==> config.mk <==
export PLATFORM = asap7
export DESIGN_NAME = block_plotter
export DESIGN_NICKNAME = d
export VERILOG_FILES = /design/src/rtl/block_plotter.sv
export SDC_FILE = /design/constraint.sdc
export NUM_CORES = 1
export LEC_CHECK = 0
export ABC_AREA = 0
export ABC_CLOCK_PERIOD_IN_PS = 750
export BUFFER_PORTS_ARGS = -buffer_cell BUFx4_ASAP7_75t_R
export CAP_MARGIN = 20
export CORE_ASPECT_RATIO = 0.6
export CORE_MARGIN = 2.5
export CORE_UTILIZATION = 30
export CORNER = WC
export CTS_BUF_LIST = BUFx2_ASAP7_75t_R BUFx4_ASAP7_75t_R BUFx8_ASAP7_75t_R
export DETAILED_ROUTE_END_ITERATION = 10
export MAX_ROUTING_LAYER = M5
export PLACE_DENSITY_LB_ADDON = 0.25
export SLEW_MARGIN = 40
export SYNTH_ARGS = -nofsm -noshare
export SYNTH_HDL_FRONTEND = slang
export SYNTH_SLANG_ARGS = --single-unit
==> constraint.sdc <==
# times in ps, capacitances in fF
create_clock -name clk -period 750 [get_ports clk]
set_input_delay 37.5 -clock clk [delete_from_list [all_inputs] [get_ports clk]]
set_output_delay 37.5 -clock clk [all_outputs]
set_load 1 [all_outputs]
==> src/rtl/block_plotter.sv <==
// Block rasteriser: walks a BLK_W x BLK_H rectangle one pixel per clock toward
// the VGA write port, clipping off-screen pixels without changing the draw length.
module block_plotter #(
    parameter int          X_W      = 8,
    parameter int          Y_W      = 7,
    parameter int          COLOUR_W = 3,
    parameter int          BLK_W    = 4,
    parameter int          BLK_H    = 4,
    parameter int unsigned SCREEN_W = 160,
    parameter int unsigned SCREEN_H = 120
) (
    input  logic                clk,
    input  logic                reset,
    input  logic                start,
    input  logic [X_W-1:0]      x_in,
    input  logic [Y_W-1:0]      y_in,
    input  logic [COLOUR_W-1:0] colour_in,
    input  logic                erase,
    input  logic [COLOUR_W-1:0] bg_colour,
    output logic                busy,
    output logic                plot,
    output logic [X_W-1:0]      x_out,
    output logic [Y_W-1:0]      y_out,
    output logic [COLOUR_W-1:0] colour_out,
    output logic                done,
    output logic [X_W:0]        block_start,
    output logic [X_W:0]        block_end
);

    typedef enum logic [1:0] {S_IDLE, S_DRAW, S_DONE} state_t;

    localparam logic [X_W-1:0] CX_LAST = X_W'(BLK_W - 1);
    localparam logic [Y_W-1:0] CY_LAST = Y_W'(BLK_H - 1);

    state_t              state_q, state_d;
    logic [X_W-1:0]      cx_q, cx_d, x_base_q, x_base_d, x_out_q, x_out_d;
    logic [Y_W-1:0]      cy_q, cy_d, y_base_q, y_base_d, y_out_q, y_out_d;
    logic [COLOUR_W-1:0] col_q, col_d, colour_out_q, colour_out_d;
    logic                busy_q, busy_d, plot_q, plot_d, done_q, done_d;
    logic [X_W:0]        block_start_q, block_start_d, block_end_q, block_end_d;

    logic                emit;
    logic [X_W-1:0]      e_bx;
    logic [Y_W-1:0]      e_by;
    logic [X_W:0]        x_sum;
    logic [Y_W:0]        y_sum;

    always_comb begin
        state_d       = state_q;
        cx_d          = cx_q;
        cy_d          = cy_q;
        x_base_d      = x_base_q;
        y_base_d      = y_base_q;
        col_d         = col_q;
        busy_d        = busy_q;
        plot_d        = 1'b0;
        done_d        = 1'b0;
        x_out_d       = x_out_q;
        y_out_d       = y_out_q;
        colour_out_d  = colour_out_q;
        block_start_d = block_start_q;
        block_end_d   = block_end_q;
        emit          = 1'b0;
        e_bx          = x_base_q;
        e_by          = y_base_q;

        // Counters always index the pixel being registered onto the outputs,
        // so pixel 0 is emitted on the same edge that accepts start.
        case (state_q)
            S_IDLE: begin
                if (start) begin
                    state_d       = S_DRAW;
                    busy_d        = 1'b1;
                    x_base_d      = x_in;
                    y_base_d      = y_in;
                    col_d         = erase ? bg_colour : colour_in;
                    block_start_d = {1'b0, x_in};
                    block_end_d   = {1'b0, x_in} + (X_W+1)'(BLK_W - 1);
                    cx_d          = '0;
                    cy_d          = '0;
                    e_bx          = x_in;
                    e_by          = y_in;
                    emit          = 1'b1;
                end
            end
            S_DRAW: begin
                if (cx_q == CX_LAST && cy_q == CY_LAST) begin
                    state_d = S_DONE;
                    cx_d    = '0;
                    cy_d    = '0;
                    done_d  = 1'b1;
                end else begin
                    if (cx_q == CX_LAST) begin
                        cx_d = '0;
                        cy_d = cy_q + 1'b1;
                    end else begin
                        cx_d = cx_q + 1'b1;
                    end
                    emit = 1'b1;
                end
            end
            S_DONE: begin
                state_d = S_IDLE;
                busy_d  = 1'b0;
            end
            default: state_d = S_IDLE;
        endcase

        // One extra bit keeps sums past 2^X_W distinguishable for clipping.
        x_sum = {1'b0, e_bx} + {1'b0, cx_d};
        y_sum = {1'b0, e_by} + {1'b0, cy_d};
        if (emit) begin
            x_out_d      = x_sum[X_W-1:0];
            y_out_d      = y_sum[Y_W-1:0];
            colour_out_d = col_d;
            plot_d       = (32'(x_sum) < SCREEN_W) && (32'(y_sum) < SCREEN_H);
        end
    end

    always_ff @(posedge clk) begin
        if (reset) begin
            state_q       <= S_IDLE;
            cx_q          <= '0;
            cy_q          <= '0;
            x_base_q      <= '0;
            y_base_q      <= '0;
            col_q         <= '0;
            busy_q        <= 1'b0;
            plot_q        <= 1'b0;
            done_q        <= 1'b0;
            x_out_q       <= '0;
            y_out_q       <= '0;
            colour_out_q  <= '0;
            block_start_q <= '0;
            block_end_q   <= '0;
        end else begin
            state_q       <= state_d;
            cx_q          <= cx_d;
            cy_q          <= cy_d;
            x_base_q      <= x_base_d;
            y_base_q      <= y_base_d;
            col_q         <= col_d;
            busy_q        <= busy_d;
            plot_q        <= plot_d;
            done_q        <= done_d;
            x_out_q       <= x_out_d;
            y_out_q       <= y_out_d;
            colour_out_q  <= colour_out_d;
            block_start_q <= block_start_d;
            block_end_q   <= block_end_d;
        end
    end

    assign busy        = busy_q;
    assign plot        = plot_q;
    assign x_out       = x_out_q;
    assign y_out       = y_out_q;
    assign colour_out  = colour_out_q;
    assign done        = done_q;
    assign block_start = block_start_q;
    assign block_end   = block_end_q;

endmodule

Yosys cells after proc, flatten, opt, wreduce, memory -nomap -nowiden:

Cells that the tools add are included.

* flip-flop bits (word level): 73
* latch bits: 0
* RAM bits: 0
* memory bits (read-only): 0
* bits of input ports: 25
* word-level logic and storage cells: 62
* memories: 0

* add/subtract/negate cells: 5
* $mul: 0
* divide/modulo/power cells: 0
* order comparisons: 2
* equal/unequal tests: 6
* shift operators: 0
* multiplexer cells: 24
* bitwise logic cells: 2
* reductions and logical operators: 9

Operators by type and width (count)
* $mux 8: 5
* $mux 7: 5
* $pmux 8 s2: 1
* $pmux 7 s2: 1
* $add 8x2->9 const B: 1
* $add 8x8->9: 1
* $lt 9x8->1 const B: 1
* $mux 3: 3
* $add 7x7->8: 1
* $add 8x1->8 const B: 1
* $eq 8x2->1 const B: 1
* $lt 8x7->1 const B: 1
* $add 7x1->7 const B: 1
* $eq 7x2->1 const B: 1
* $reduce_and 2->1: 3
* $mux 1: 4
* $mux 2: 2
* $ne 2x2->1 const B: 2
* $pmux 1 s2: 2
* $pmux 2 s2: 1
* $reduce_or 2->1: 2
* $eq 2x1->1 const B: 1
* $eq 2x2->1 const B: 1
* $logic_and 1x1->1: 2
* other kinds (3): 4

Depth between registers and ports, before layout:

* depth in word-level cells: 7
* mapped depth: 16

Worst setup path before layout:

Ideal clock, no wire load.

* path kind: reg-to-reg
* start point: register state_q[1]
* end point: register plot_q (netlist: plot)
* arrival time: 755.0 ps
* required time: 741.4 ps
* setup slack: -13.6 ps
* cell stages (with the launch flop): 16
* buffers on the path: 3
* clock period less this slack: 763.6 ps
* path through: DFFHQNx1 > BUFx3 > NAND3x1 > BUFx2 > BUFx2 > AO21x1 > NOR2x1 > FAx1 > INVx1 > FAx1 > OR2x2 > MAJx2 > XNOR2x2 > OR3x1 > MAJx2 > AND4x1

* word-level cells in the longest chain between the ends: 5

RTL lines
* start, declared: line 35 `state_t state_q, state_d;`
* start signal, assigned: line 137 `state_q <= state_d;`
* $eq 2x1->1 / $logic_not 2->1 (equally long branches): line 69 `case (state_q)`
* $pmux 8 s2, or another cell as far along: line 69
* $add 8x8->9 / $add 7x7->8 (equally long branches): line 110, 111
* $lt 9x8->1 / $lt 8x7->1 (equally long branches): line 116 `plot_d = (32'(x_sum) < SCREEN_W) && (32'(y_sum) < SCREEN_H);`
* $logic_and 1x1->1: line 116
* end signal, assigned: line 144 `plot_q <= plot_d;`
* end, declared: line 39 `logic busy_q, busy_d, plot_q, plot_d, done_q, done_d;`

Several ways; a longest one is shown, not always the timed one.
A chain may end at the register's enable or synchronous reset.

Worst setup path in the final report:

* start point: register cx_q[7]
* end point: register plot_q (netlist: plot)

* word-level cells in the longest chain between the ends: 7

RTL lines
* start, declared: line 36 `logic [X_W-1:0] cx_q, cx_d, x_base_q, x_base_d, x_out_q, x_out_d;`
* start signal, assigned: line 123 `cx_q <= '0;`
* start signal, assigned: line 138 `cx_q <= cx_d;`
* $add 8x1->8 / $eq 8x2->1 (equally long branches): line 97, 87, 93
* $mux 8, or another cell as far along: line 93 `if (cx_q == CX_LAST) begin`
* $mux 8 / $mux 7 (equally long branches): line 87 `if (cx_q == CX_LAST && cy_q == CY_LAST) begin`
* $pmux 8 s2 / $pmux 7 s2 (equally long branches): line 69
* $add 8x8->9 / $add 7x7->8 (equally long branches): line 110, 111
* $lt 9x8->1 / $lt 8x7->1 (equally long branches): line 116
* $logic_and 1x1->1: line 116

Several ways; a longest one is shown, not always the timed one.

==> qor.yml <==
rsz0062_at_grt: "no"
core_area_sq_um: 199
route.m4.wl_um: 116
cts_max_path_buffers: 2
period_needed_ps: 725
gr-total-overflow: 0
cp-start-kind: "flop"
max_freq_mhz: 1380
ys_seq_area_share_pct: 34.7
grtUsagem3_pct: 6.76
powerDensity_nw_per_um2: 2980
syn2layout_area_growth_pct: 14.1
cts-buffers-inserted: 9
max_slew_margin_pct: 45.9
crit_path_end_kind: "flop"
grt_pass1_wl_um: 2150
netlist_area_sq_um: 61.3
post-route-period-util_pct: 96.6
drt-m2-wl_um: 704
layout-drive-gt1-share_pct: 43.0
clockRootBuffer: "BUFx4"
synth_top_area_cell: "DFFHQNx1"
worstPathRequired_ps: 843
dr_wl_m3_um: 532
clock-skew-final_ps: 6.40
port_buffers: 62
wl_per_cell_um: 2.26
setup_ws_ps: 25.4
yosys.area.top_type_share_pct: 34.7
io_pins: 64
nets: 569
grt_max_degree: 35
syn_avg_cell_area_sq_um: 0.125
n_antenna_cell: 0
start_util_pct: 30.8
crit_arrival_ps: 817
first_iter_violations: 110
path_class: "reg -> reg"
grt_pass1_vias: 3805
synth.area.top_cells: "DFFHQNx1 (35%), NOR2x1 (6.3%), OA211x2 (5.9%)"
dr.pass1.iters: 4
synth_nets: 520
tns_ps: 0
grt_usage_pct: 5.84
synthArstFlopShare_pct: 0
via_count: 4189
finalPower_w: 0.000208
vdd_drop_max_v: 0.000887
synth_seq_cells: 73
hold_viol: 0
dp_hpwl_um: 1110
ys_types: 37
drc_errors: 0
tightest_slew_ps: 173
gp_congestion: 0.610
m2_usage_pct: 12.0
hold_path_class: "in -> reg"
antenna_left: 0
dieHeight_um: 16.1
syn_inst: 491
clock_latency_ps: 94
path_clk_slew_ps: 36
grt_busiest_layer: "M2"
crit_fanout: 4
finalWirelength_um: 1410
p_leak_nw: 877
vias_per_cell: 6.71
setup_viol: 0
synth-warning-count: 1
cts.htree.levels: 3
rows: 40
post-place-ws_ps: 15.1
maxSlewViolCount: 0
ys.flop_type: "DFFHQNx1"
fp.dieW_um: 23.5
numClockSinks: 73
m4_usage_pct: 1.91
status: "completed"
tritoncts: "done"
maxCapViolCount: 0
dieArea_sq_um: 377
## cell usage after synthesis, types with 6 or more instances
| master | instances |
|---|---|
| XOR2x2 | 9 |
| OAI21x1 | 8 |
| NOR2x1 | 44 |
| AND3x1 | 15 |
| OA211x2 | 31 |
| AND2x2 | 24 |
| OA21x2 | 27 |
| BUFx2 | 44 |
| INVx1 | 63 |
| AND4x1 | 6 |
| NAND2x1 | 39 |
| XNOR2x2 | 16 |
| MAJx2 | 8 |
| AO21x1 | 23 |
| OR3x1 | 6 |
| DFFHQNx1 | 73 |
## cells by family (layout without fill, tap and decap cells)
group | Yosys count | in the layout | share of synthesized area, %
simple gates | 152 | 152 | 22.7
flops | 73 | 73 | 34.7
xor+xnor | 27 | 27 | 7.11
compound gates | 113 | 113 | 21.6
other cells | 1 | 1 | 0.0713
fa+ha+maj | 12 | 12 | 3.04
buf+inv | 113 | 166 | 10.7
## registers in the layout, summed over array words and instances, names as in the netlist
| register | flops |
|---|---|
| done | 1 |
| x_base_q | 8 |
| block_start | 8 |
| cy_q | 7 |
| busy | 1 |
| state_q | 2 |
| x_out | 8 |
| cx_q | 8 |
| plot | 1 |
| colour_out | 3 |
| col_q | 3 |
| y_out | 7 |
| y_base_q | 7 |
| block_end | 9 |
## final cells by class
class	count	area, sq um
Clock buffer	10	1.09
Clock inverter	5	0.379
Fill cell	937	129
Inverter	64	2.83
Multi-Input combinational cell	304	33.7
Sequential cell	73	21.3
Tap cell	80	2.33
Tie cell	1	0.0437
Timing Repair Buffer	87	8.22
## power by group
group | switching [W] | total [W] | internal (W)
Sequential | 0.00000287 | 0.000102 | 0.0000987
Clock | 0.0000324 | 0.0000550 | 0.0000226
Combinational | 0.0000241 | 0.0000516 | 0.0000269
## layer usage
layer / up-vias / share of wire (%)
M7: - / 0
M6: 0 / 0
M5: 0 / 4.1
M4: 52 / 8.2
M3: 216 / 38
M2: 2236 / 50
M1: 1685 / -
## final timing paths
kind	start	endpoint	slack, ps	cells past startpoint
worst min-delay path	y_in[6]	y_base_q[6]	18	4
worst max-delay path	cx_q[7]	plot	25	14
worst min register to register	block_start[7]	block_start[7]	92	1
worst max register to register	cx_q[7]	plot	25	14
## cell usage in the layout, fill, tap and decap left out, types with 8 or more instances in the layout
master | Yosys | layout
AND3x1 | 15 | 15
OA211x2 | 31 | 31
XOR2x2 | 9 | 9
INVx1 | 63 | 63
AO21x1 | 23 | 23
BUFx4 | 0 | 71
DFFHQNx1 | 73 | 73
OA21x2 | 27 | 27
NAND2x1 | 39 | 39
NOR2x1 | 44 | 44
XNOR2x2 | 16 | 16
BUFx2 | 44 | 24
MAJx2 | 8 | 8
AND2x2 | 24 | 24
OAI21x1 | 8 | 8
## what timing repair did
action                                  in CTS  in global routing
hold endpoints to repair                     1                  0
resized for setup                            0                  2
hold buffers                                 1                  0
setup buffers                                0                  5
endpoints found under the setup margin       0                  1
## worst max-delay path: stages (launching register included)
cell,delay [ps]
DFFHQNx1,88
AND5x2,73
AND5x2,69
OR3x1,29
OA21x2,41
NOR2x1,26
FAx1,53
INVx1,36
FAx1,57
OR2x2,48
MAJx2,35
XNOR2x2,52
OR3x1,47
MAJx2,43
AND4x1,27
## per-stage QoR
step | std cells | hold WS, ps | cell area [sq um] | utilization (%)
after floorplan | 491 | 54.4 | 61.3 | -
after global placement | 603 | 92.9 | 67.7 | 34.0
after detailed placement | 603 | 91.7 | 67.7 | 34.0
after CTS | 619 | 15.4 | 69.2 | 34.8
after global routing | 624 | 16.1 | 69.9 | 35.2
final | 624 | 18.1 | 69.9 | 35.2
(Power assumes the default switching activity.)
